$ cat config.mk
export PLATFORM = ihp-sg13g2
export DESIGN_NAME = simple_axi_to_axi_read
export DESIGN_NICKNAME = d
export VERILOG_FILES = /design/src/rtl/simple_axi_to_axi_read.sv
export SDC_FILE = /design/constraint.sdc
export NUM_CORES = 1
export LEC_CHECK = 0
export ABC_AREA = 1
export BUFFER_PORTS_ARGS = -buffer_cell sg13g2_buf_2
export CAP_MARGIN = 15
export CORE_AREA = 18 18 215 218
export DETAILED_ROUTE_END_ITERATION = 8
export DIE_AREA = 0 0 233 236
export HOLD_SLACK_MARGIN = 0.03
export PLACE_DENSITY = 0.56
export SYNTH_ARGS = -nofsm -noshare
export SYNTH_HDL_FRONTEND = slang
export SYNTH_SLANG_ARGS = --single-unit
$ cat constraint.sdc
create_clock -name clk_i -period 3.5 [get_ports clk_i]
set_input_delay 0.35 -clock clk_i [delete_from_list [all_inputs] [get_ports clk_i]]
set_output_delay 0.35 -clock clk_i [all_outputs]
set_load 0.02 [all_outputs]
$ cat src/rtl/simple_axi_to_axi_read.sv
// Simple-bus read request to AXI4 INCR read bursts, beats streamed back with backpressure.
// Optional SIMPLE_AXI_READ_4K_SPLIT_EN: also cap each burst at the next 4 KB boundary.
module simple_axi_to_axi_read #(
  parameter int AXI_ADDR_W = 32,
  parameter int AXI_DATA_W = 32,
  parameter int AXI_LEN_W  = 8,
  parameter int AXI_ID_W   = 1,
  parameter int LEN_W      = 20
) (
  input  logic                  clk_i,
  input  logic                  rst_n_i,
  input  logic                  m_rvalid_i,
  input  logic [AXI_ADDR_W-1:0] m_raddr_i,
  input  logic [LEN_W-1:0]      m_rlen_i,
  output logic                  m_rdata_valid_o,
  output logic [AXI_DATA_W-1:0] m_rdata_o,
  input  logic                  m_rdata_ready_i,
  output logic                  m_rlast_o,
  output logic                  m_rdone_o,
  output logic                  m_rerror_o,
  output logic [AXI_ID_W-1:0]   axi_arid_o,
  output logic [AXI_ADDR_W-1:0] axi_araddr_o,
  output logic [AXI_LEN_W-1:0]  axi_arlen_o,
  output logic [2:0]            axi_arsize_o,
  output logic [1:0]            axi_arburst_o,
  output logic                  axi_arlock_o,
  output logic [3:0]            axi_arcache_o,
  output logic [2:0]            axi_arprot_o,
  output logic [3:0]            axi_arqos_o,
  output logic                  axi_arvalid_o,
  input  logic                  axi_arready_i,
  input  logic [AXI_ID_W-1:0]   axi_rid_i,
  input  logic [AXI_DATA_W-1:0] axi_rdata_i,
  input  logic [1:0]            axi_rresp_i,
  input  logic                  axi_rlast_i,
  input  logic                  axi_rvalid_i,
  output logic                  axi_rready_o
);

  typedef enum logic [2:0] {
    S_IDLE = 3'd0,
    S_CALC = 3'd1,
    S_ADDR = 3'd2,
    S_DATA = 3'd3,
    S_GAP  = 3'd4
  } state_t;

  localparam logic [31:0] MAX_BEATS = 32'd1 << AXI_LEN_W;

  state_t                state;
  logic [AXI_ADDR_W-1:0] addr_q;
  logic [AXI_ADDR_W-1:0] araddr_q;
  logic [31:0]           remaining;
  logic [AXI_LEN_W-1:0]  arlen_q;
  logic [AXI_LEN_W-1:0]  beat_cnt;
  logic                  arvalid_q;
  logic                  rdone_q;
  logic                  rerror_q;

  logic [31:0] req_beats;
  logic [31:0] burst_beats;
  logic [31:0] cur_beats;
  logic        in_data;
  logic        last_cnt;
  logic        r_hs;
  logic        unused_bits;

  assign req_beats = ((32'(m_rlen_i) - 32'd1) >> 2) + 32'd1;
  assign cur_beats = 32'(arlen_q) + 32'd1;

`ifdef SIMPLE_AXI_READ_4K_SPLIT_EN
  logic [31:0] beats_to_4k;
  assign beats_to_4k = 32'((13'h1000 - {1'b0, addr_q[11:0]}) >> 2);
`endif

  always_comb begin
    burst_beats = (remaining > MAX_BEATS) ? MAX_BEATS : remaining;
`ifdef SIMPLE_AXI_READ_4K_SPLIT_EN
    if (burst_beats > beats_to_4k) burst_beats = beats_to_4k;
`endif
  end

  // R channel is a zero-latency pass-through while a burst is in flight
  assign in_data         = (state == S_DATA);
  assign last_cnt        = (beat_cnt == arlen_q);
  assign r_hs            = in_data & axi_rvalid_i & m_rdata_ready_i;
  assign m_rdata_valid_o = in_data & axi_rvalid_i;
  assign m_rdata_o       = in_data ? axi_rdata_i : '0;
  assign axi_rready_o    = in_data & m_rdata_ready_i;
  assign m_rlast_o       = in_data & last_cnt & (remaining == 32'd0);
  assign m_rdone_o       = rdone_q;
  assign m_rerror_o      = rerror_q;

  assign axi_arid_o    = '0;
  assign axi_araddr_o  = araddr_q;
  assign axi_arlen_o   = arlen_q;
  assign axi_arsize_o  = 3'b010;
  assign axi_arburst_o = 2'b01;
  assign axi_arlock_o  = 1'b0;
  assign axi_arcache_o = '0;
  assign axi_arprot_o  = '0;
  assign axi_arqos_o   = '0;
  assign axi_arvalid_o = arvalid_q;

  assign unused_bits = ^{axi_rid_i, m_raddr_i[1:0]};

  always_ff @(posedge clk_i) begin
    if (!rst_n_i) begin
      state     <= S_IDLE;
      addr_q    <= '0;
      araddr_q  <= '0;
      remaining <= '0;
      arlen_q   <= '0;
      beat_cnt  <= '0;
      arvalid_q <= 1'b0;
      rdone_q   <= 1'b0;
      rerror_q  <= 1'b0;
    end else begin
      rdone_q <= 1'b0;
      case (state)
        S_IDLE: begin
          if (m_rvalid_i) begin
            if (m_rlen_i != '0) begin
              addr_q    <= {m_raddr_i[AXI_ADDR_W-1:2], 2'b00};
              remaining <= req_beats;
              rerror_q  <= 1'b0;
              state     <= S_CALC;
            end else begin
              rdone_q <= 1'b1;
            end
          end
        end
        S_CALC: begin
          arlen_q   <= AXI_LEN_W'(burst_beats - 32'd1);
          araddr_q  <= addr_q;
          arvalid_q <= 1'b1;
          state     <= S_ADDR;
        end
        S_ADDR: begin
          if (axi_arready_i) begin
            arvalid_q <= 1'b0;
            beat_cnt  <= '0;
            addr_q    <= addr_q + AXI_ADDR_W'(cur_beats << 2);
            remaining <= remaining - cur_beats;
            state     <= S_DATA;
          end
        end
        S_DATA: begin
          if (r_hs) begin
            beat_cnt <= beat_cnt + AXI_LEN_W'(1);
            // burst end follows our own count; a disagreeing rlast only flags an error
            if ((axi_rresp_i != 2'b00) || (axi_rlast_i != last_cnt)) rerror_q <= 1'b1;
            if (last_cnt) state <= S_GAP;
          end
        end
        S_GAP: begin
          if (remaining == 32'd0) begin
            rdone_q <= 1'b1;
            state   <= S_IDLE;
          end else begin
            state <= S_CALC;
          end
        end
        default: state <= S_IDLE;
      endcase
    end
  end

endmodule

Word-level counts from Yosys, hierarchy flattened
Cells that the tools add are included.

word-level totals
  register bits after elaboration = 118
  input bits = 94
  output and inout port bits = 96
  logic and storage cells = 79

cells by class
  add/subtract/negate cells = 7
  magnitude comparators = 1
  equality and inequality tests = 12
  multiplexer cells = 31
  bitwise gates (word level) = 5
  reductions and logical operators = 14

operator list
  operator                 number
  $mux W32                 7
  $pmux W32 S2             2
  $add A32 B11 Y32         1
  $gt A32 B9 Y1 const B    1
  $logic_not A32 Y1        1
  $sub A32 B9 Y32          1
  $add A30 B1 Y31 const B  1
  $mux W8                  3
  $sub A20 B1 Y21 const B  1
  $reduce_bool A20 Y1      1
  $pmux W8 S2              1
  $mux W3                  5
  $pmux W3 S5              1
  $reduce_and A5 Y1        2
  $reduce_bool A2 Y1       5
  $add A8 B1 Y9 const B    1
  $mux W1                  9
  $add A8 B1 Y8 const B    1
  $eq A8 B8 Y1             1
  $sub A8 B1 Y8 const B    1
  $eq A3 B2 Y1 const B     2
  $ne A2 B1 Y1 const B     3
  $ne A2 B2 Y1 const B     3
  $pmux W1 S2              3
  9 further kinds          13

Longest topological paths before layout
Gate-level depths: netlist (run 1).

  depth in word-level cells = 6
  mapped depth = 29
  gate-level depth less buffers = 27

Worst setup path before layout (run 1)
OpenSTA, ideal clock, no wires.

  kind = in2reg
  from = input m_rlen_i[1]
  to = register remaining[23]
  setup time = 0.120 ns
  arrival time = 2.256 ns
  required time = 3.380 ns
  path slack = 1.124 ns
  cell stages on the path = 29
  buffers on the path = 2
  cell sequence = nor3_2 > nand2_2 > nor2_2 > nand2_2 > nor2_2 > nand2_2 > nor2_2 > nand2_2 > nor2_2 > nand2_2 > nor2_2 > nand2_2 > nor2_2 > nand2_2 > nor2_2 > nand2_2 > nor2_2 > nand2_1 > a21oi_2 > nor2_2 > inv_4 > nor2_2 > buf_4 > inv_8 > nand2_1 > buf_4 > nor2_1 > nand2_1 > nand2_1

on the way
  longest elaborated chain between the ends = 5
  elaborated cells on any way between the ends = 8
  those cells by class = add/sub: 2; eq/ne: 1; mux: 3; reduce/logical: 2

RTL lines
  item                  line  RTL
  start, declared       14    input logic [LEN_W-1:0] m_rlen_i,
  $sub A20 B1 Y21       68    assign req_beats = ((32'(m_rlen_i) - 32'd1) >> 2) + 32'd1;
  $add A30 B1 Y31       68
  $mux W32              123   if (m_rlen_i != '0) begin
  $mux W32              122   if (m_rvalid_i) begin
  $pmux W32 S2          120   case (state)
  end signal, assigned  125   remaining <= req_beats;
  end signal, assigned  144   remaining <= remaining - cur_beats;
  end, declared         53    logic [31:0] remaining;

Parallel ways exist; a longest one is shown, timed or not. The select of a mux whose other input is x is not followed.
A chain may end at the register's enable or synchronous reset.

Worst setup path after layout (run 1)
  from = register arlen_q[1] (netlist: axi_arlen_o[1])
  to = register addr_q[31]

on the way
  longest elaborated chain between the ends = 4

RTL lines
  item                    line  RTL
  start, declared         54    logic [AXI_LEN_W-1:0] arlen_q;
  start signal, assigned  134   arlen_q <= AXI_LEN_W'(burst_beats - 32'd1);
  $add A8 B1 Y9           69    assign cur_beats = 32'(arlen_q) + 32'd1;
  $add A32 B11 Y32        143   addr_q <= addr_q + AXI_ADDR_W'(cur_beats << 2);
  $mux W32                140   if (axi_arready_i) begin
  $pmux W32 S2            120
  end signal, assigned    124   addr_q <= {m_raddr_i[AXI_ADDR_W-1:2], 2'b00};
  end signal, assigned    143
  end, declared           51    logic [AXI_ADDR_W-1:0] addr_q;

No other way between the ends. The select of a mux whose other input is x is not followed.

==> results.json, run 1 <==
{
  "mostFrequentLayoutCells": "buf_2, inv_1, a21oi_1, tiehi, dfrbpq_1",
  "p_leak_uw": 1.41,
  "clkLatencyLatePin_ns": 0.38,
  "tritoncts": "done",
  "path_class": "reg -> reg",
  "layout_net_count": 1409,
  "clock.fmax_mhz": 340,
  "layout-area-overhead-vs-synth_pct": 28.1,
  "synth.cell_area_mm2": 0.0134,
  "dpl.cell_count": 1264,
  "total_routing_usage_gr": 0.0729,
  "layout_commonest_cell": "buf_2",
  "irDropWorstVdd_mv": 10.8,
  "placement_rows": 52,
  "n_tap_cell": 0,
  "overflow_left_after_global_routing": 0,
  "grt_setup_unrepaired": "no",
  "finalWorstPathRequiredPeriod_ns": 2.94,
  "final_cells": 1327,
  "ys_dominant_reg_cell": "dfrbpq_1",
  "hold_buffers": 0,
  "post_route_cells_drive_above_1_share": 0.207,
  "startpoint_type": "register",
  "metal2Wirelength_um": 17600,
  "post-route-period-util": 0.840,
  "drt.antenna.violating_nets": 0,
  "wl_metal4_um": 278,
  "synth_cells": 977,
  "synth_seq_area_share": 0.415,
  "preCtsSetupSlack_ns": 0.421,
  "clock-root-buffer": "buf_8",
  "ys_warn_count": 1,
  "power-per-cell-area_mw_per_mm2": 404,
  "detail_route.iter0.violations": 215,
  "n_antenna_cell": 0,
  "metal3RoutedLength_um": 12200,
  "dieArea_mm2": 0.0550,
  "routed-via-count": 6923,
  "run_status": "finished, violations left",
  "htreeDepth": 5,
  "drv_slew": 0,
  "numCtsBuffers": 49,
  "cp_data_arrival_time_ns": 3.17,
  "core_mm2": 0.0386,
  "grt_max_degree": 17,
  "routed_wl_um": 30100,
  "drcViolationCount": 0,
  "max-slew-margin-rel": 0.787,
  "io_pins": 190,
  "drt_pass1_iterations": 4,
  "replace_congestion": 0.478,
  "largest_fanout_on_the_critical_path": 7,
  "port_buffers": 166,
  "hold_ws_ns": 0.164,
  "postLayoutSetupSlackWorst_ns": 0.560,
  "fanout_violations": 1,
  "first_global_vias": 6967,
  "post_cts.repair.setup_buffers": 0,
  "finalInstanceArea_mm2": 0.0172,
  "timing_worst_slew_pin_value_ns": 0.533,
  "max_root_sink_buffers": 3,
  "cts.reportedPaths.clkPinSlew_ns": 0.02,
  "synthesis.area_per_instance_um2": 13.8,
  "timing.clock.skew_ns": 0.0196,
  "finalHoldViolations": 0,
  "failing_checks": "max-fanout violations",
  "placed_area_mm2": 0.0156,
  "wire_length_of_the_first_global_routing_pass_um": 46300,
  "die_height_um": 236,
  "synth-seq-cells": 114,
  "fp.dieW_um": 233,
  "half_perimeter_wire_length_after_detailed_placement_um": 24400,
  "cts_repair_resize_count": 0,
  "end_kind": "register",
  "routed_wire_length_per_instance_um": 22.7,
  "antenna_found_initial": 0,
  "setup_total_negative_slack_ns": 0,
  "start_util": 0.348,
  "yosys.cell_types.count": 36,
  "cts.sink_count": 114,
  "drv_cap": 0,
  "critPathRequiredTime_ns": 3.73,
  "min-delay-path-class": "in -> reg",
  "post_dr_vias_cell": 5.22,
  "setup_viol": 0
}
[synthesized netlist by cell type (5+ instances only)]
master    count  area share
dfrbpq_1    114        0.42
nand2b_1     13      0.0088
xor2_1       17       0.018
buf_8         7       0.012
nor2_2       25       0.020
nand2_1     111       0.060
buf_2         5      0.0034
a22oi_1      30       0.024
nor2_1       74       0.040
nand4_1       5      0.0040
nor4_1        7      0.0057
buf_1        51       0.028
nor3_1       15       0.010
nor3_2        6      0.0073
nand3b_1     12       0.011
a221oi_1      9      0.0097
o21ai_1      79       0.053
nor2b_1      43       0.029
nand2_2      16       0.013
xnor2_1      49       0.053
inv_1       107       0.043
nand3_1      36       0.024
a21oi_1     119       0.080
[path summary, 6_finish.rpt]
path                            slack, ns                    endpoint  cells past startpoint                        start
worst max-delay path                 0.56     addr_q[31]$_SDFFE_PN0P_                     19  axi_arlen_o[1]$_SDFFE_PN0P_
worst min-delay path                 0.16     addr_q[13]$_SDFFE_PN0P_                      3                m_raddr_i[13]
worst max register to register       0.56     addr_q[31]$_SDFFE_PN0P_                     19  axi_arlen_o[1]$_SDFFE_PN0P_
worst min register to register       0.29  remaining[22]$_SDFFE_PN0P_                      1   remaining[22]$_SDFFE_PN0P_
[worst max-delay path, cell delays in order, from the launching register on]
cell	delay (ns)
dfrbpq_1	0.26
nand3_1	0.24
nor2_2	0.12
nand3_1	0.16
xnor2_1	0.26
nand2b_1	0.13
inv_1	0.05
nor2_2	0.07
nand3_1	0.09
nand2_1	0.05
nand2_2	0.06
nand2_1	0.05
nand4_1	0.20
nor3_2	0.21
nand3_1	0.36
nor3_2	0.21
nand2_2	0.08
nand2_1	0.04
nand3_1	0.08
a21oi_1	0.08
[registers in the layout (all words and copies together), names as in the netlist]
register       flops
axi_arlen_o        8
addr_q            30
axi_arvalid_o      1
m_rerror_o         1
remaining         32
state              3
m_rdone_o          1
axi_araddr_o      30
beat_cnt           8
[routing by layer]
layer	global-route usage	vias to the layer above	part of all wire
Metal5	0	-	0
Metal4	0	0	0.0092
Metal2	0.191	3034	0.59
Metal3	0.110	57	0.41
Metal1	-	3832	-
[through the flow]
stage	utilization	total power, µW
3_5_place_dp	0.405	5080
4_1_cts	0.446	7020
5_1_grt	0.446	7420
3_3_place_gp	0.405	5060
6_report	0.446	6960
2_1_floorplan	-	4430
[area by class of cell]
| cell class | count | area, µm² |
|---|---|---|
| Multi-Input combinational cell | 679 | 6510 |
| Clock buffer | 49 | 1500 |
| Sequential cell | 114 | 5580 |
| Inverter | 114 | 651 |
| Timing Repair Buffer | 223 | 1920 |
| Fill cell | 2471 | 21400 |
| Clock inverter | 14 | 76.2 |
| Tie cell | 134 | 973 |
[logic make-up after synthesis]
logic type,share of synthesized area
AND/OR/NAND/NOR,0.240
AO/OA/AOI/OAI,0.173
buffers and inverters,0.0993
flip-flops,0.415
XOR/XNOR,0.0713
other,0.00108
[power by group]
part	switching (µW)	total (µW)	internal, µW
clock network	549	1910	1360
logic	1550	2400	847
registers	234	2650	2410
total	2340	6960	4630
Power figures use the tool's default switching activity.
==> run 2: changes to the inputs <==
--- a/config.mk
+++ b/config.mk
@@ -12,7 +12,7 @@
 export DETAILED_ROUTE_END_ITERATION = 8
 export DIE_AREA = 0 0 233 236
 export HOLD_SLACK_MARGIN = 0.03
-export PLACE_DENSITY = 0.56
+export PLACE_DENSITY = 0.58
 export SYNTH_ARGS = -nofsm -noshare
 export SYNTH_HDL_FRONTEND = slang
 export SYNTH_SLANG_ARGS = --single-unit
==> constraint.sdc (replaced) <==
create_clock -name clk_i -period 2.7 [get_ports clk_i]
set_input_delay 0.27 -clock clk_i [delete_from_list [all_inputs] [get_ports clk_i]]
set_output_delay 0.27 -clock clk_i [all_outputs]
set_load 0.02 [all_outputs]
==> results.json, run 2 (synthesized netlist as in run 1, its figures left out) <==
{
  "overflow_left_after_global_routing": 0,
  "max_root_sink_buffers": 3,
  "timing_worst_slew_pin_value_ns": 0.308,
  "critPathRequiredTime_ns": 2.94,
  "finalHoldViolations": 0,
  "n_antenna_cell": 0,
  "first_global_vias": 7102,
  "irDropWorstVdd_mv": 15.7,
  "crit_buf_inv": 3,
  "net-switching-power_uw": 3080,
  "half_perimeter_wire_length_after_detailed_placement_um": 24700,
  "end_kind": "register",
  "post-route-period-util": 0.891,
  "clock-root-buffer": "buf_8",
  "layout_commonest_cell": "buf_2",
  "cp_data_arrival_time_ns": 2.65,
  "drv_slew": 0,
  "mostFrequentLayoutCells": "buf_2, inv_1, a21oi_1, tiehi, dfrbpq_1",
  "die_height_um": 236,
  "clock.fmax_mhz": 416,
  "critPathMostFrequentCell": "nand3_1",
  "grt_max_degree": 17,
  "seq_power_share": 0.377,
  "replace_congestion": 0.481,
  "drv_cap": 0,
  "cts.reportedPaths.clkPinSlew_ns": 0.02,
  "routed_wire_length_per_instance_um": 22.7,
  "worst_path_dominant_cell_family": "simple AND/OR/NAND/NOR gates",
  "fp.dieW_um": 233,
  "timing.clock.skew_ns": 0.0171,
  "tritoncts": "done",
  "power_report.internal_total_uw": 6060,
  "drcViolationCount": 0,
  "total_routing_usage_gr": 0.0740,
  "post_route_cells_drive_above_1_share": 0.209,
  "antenna_found_initial": 0,
  "io_pins": 190,
  "finalWorstPathRequiredPeriod_ns": 2.40,
  "post_dr_vias_cell": 5.18,
  "share_of_total_power_in_combinational_logic": 0.352,
  "numCtsBuffers": 49,
  "min-delay-path-class": "in -> reg",
  "drt_pass1_iterations": 4,
  "htreeDepth": 5,
  "power-per-cell-area_mw_per_mm2": 521,
  "power.share.switching": 0.337,
  "startpoint_type": "register",
  "max_stage_delay_ns": 0.20,
  "max-slew-margin-rel": 0.877,
  "metal2Wirelength_um": 18100,
  "largest_reg_flops": 32,
  "detail_route.iter0.violations": 340,
  "clock_power_share": 0.271,
  "critical-path-slowest-cell": "dfrbpq_2",
  "path_class": "reg -> reg",
  "wl_metal4_um": 501,
  "n_tap_cell": 0,
  "setup_viol": 0,
  "wire_length_of_the_first_global_routing_pass_um": 47100,
  "routed_wl_um": 31000,
  "placement_rows": 52,
  "layout-area-overhead-vs-synth_pct": 30.4,
  "cts.sink_count": 114,
  "top_layer": "Metal4",
  "drt.antenna.violating_nets": 0,
  "port_buffers": 166,
  "registers.top_by_ff_count": "remaining",
  "layout_net_count": 1448,
  "start_util": 0.348,
  "hold_ws_ns": 0.0821,
  "p_leak_uw": 1.39,
  "run_status": "finished, violations left",
  "failing_checks": "max-fanout violations",
  "routed-via-count": 7070,
  "utilization": 0.454,
  "clkLatencyLatePin_ns": 0.38,
  "largest_fanout_on_the_critical_path": 5,
  "dieArea_mm2": 0.0550,
  "metal3RoutedLength_um": 12400,
  "fanout_violations": 1,
  "critical_path.cell_chain": "buf_1 > xnor2_1 > buf_1 > xnor2_1 > nor2b_2 > a21oi_2 > nor2_2 > nor2b_2 > nand2_2 > nand3_1 > nand3_1 > nand3_1 > nand2_2 > nand2_2 > nand3_1 > nand2_2 > nand3_1 > inv_2 > nand3_1 > nor2_2 > nand2_2 > xnor2_1 > nor2_2",
  "core_mm2": 0.0386
}
[run 2: through the flow]
stage	cell area, µm²	worst slack (ns)	cells	power (µW)	TNS, ns
after floorplan	14400	0.404	1109	5740	0
after global placement	15800	0.00975	1279	6600	0
after detailed placement	15800	-0.0233	1279	6630	-0.0428
after CTS	17300	0.0774	1342	9150	0
after global routing	17500	-0.0319	1366	9740	-0.0522
final	17500	0.295	1366	9140	0
[run 2: layout make-up]
| type | instances | area (µm²) |
|---|---|---|
| inverter | 114 | 653 |
| timing repair buffer | 262 | 2220 |
| multi-input combinational | 679 | 6520 |
| clock buffer | 49 | 1500 |
| fill | 2444 | 21100 |
| tie | 134 | 973 |
| sequential | 114 | 5590 |
| clock inverter | 14 | 76.2 |
[run 2: worst register-to-register path: stages, from the launching register on]
cell and delay (ns):
dfrbpq_2 0.20, buf_1 0.10, xnor2_1 0.11, buf_1 0.13
xnor2_1 0.15, nor2b_2 0.06, a21oi_2 0.08, nor2_2 0.05
nor2b_2 0.08, nand2_2 0.06, nand3_1 0.05, nand3_1 0.10
nand3_1 0.07, nand2_2 0.07, nand2_2 0.04, nand3_1 0.11
nand2_2 0.06, nand3_1 0.15, inv_2 0.07, nand3_1 0.16
nor2_2 0.14, nand2_2 0.07, xnor2_1 0.12, nor2_2 0.05
[run 2: worst paths after layout]
path                               start                          to  slack [ns]  depth (start not counted)
min                        m_raddr_i[10]     addr_q[10]$_SDFFE_PN0P_        0.08                          3
max          axi_arlen_o[1]$_SDFFE_PN0P_  remaining[28]$_SDFFE_PN0P_        0.30                         23
max reg2reg  axi_arlen_o[1]$_SDFFE_PN0P_  remaining[28]$_SDFFE_PN0P_        0.30                         23
min reg2reg   remaining[22]$_SDFFE_PN0P_  remaining[22]$_SDFFE_PN0P_        0.29                          1
[run 2: power groups by stage]
stage	combinational [µW]	sequential (µW)	clock [µW]
after global placement	3140	3460	0
after CTS	3190	3450	2500
final	3220	3440	2480
after detailed placement	3160	3470	0
after floorplan	2260	3490	0
after global routing	3630	3510	2600
[run 2: repair_timing]
item                                    in CTS  in global routing
setup buffers                                0                 24
endpoints found under the setup margin       0                 22
gates resized for setup                      0                  8
hold buffers                                 0                  0
[run 2: per-layer routing]
layer	track usage	vias up
Metal1	-	3914
Metal2	0.197	3078
Metal3	0.110	78
Metal4	0	0
Metal5	0	-
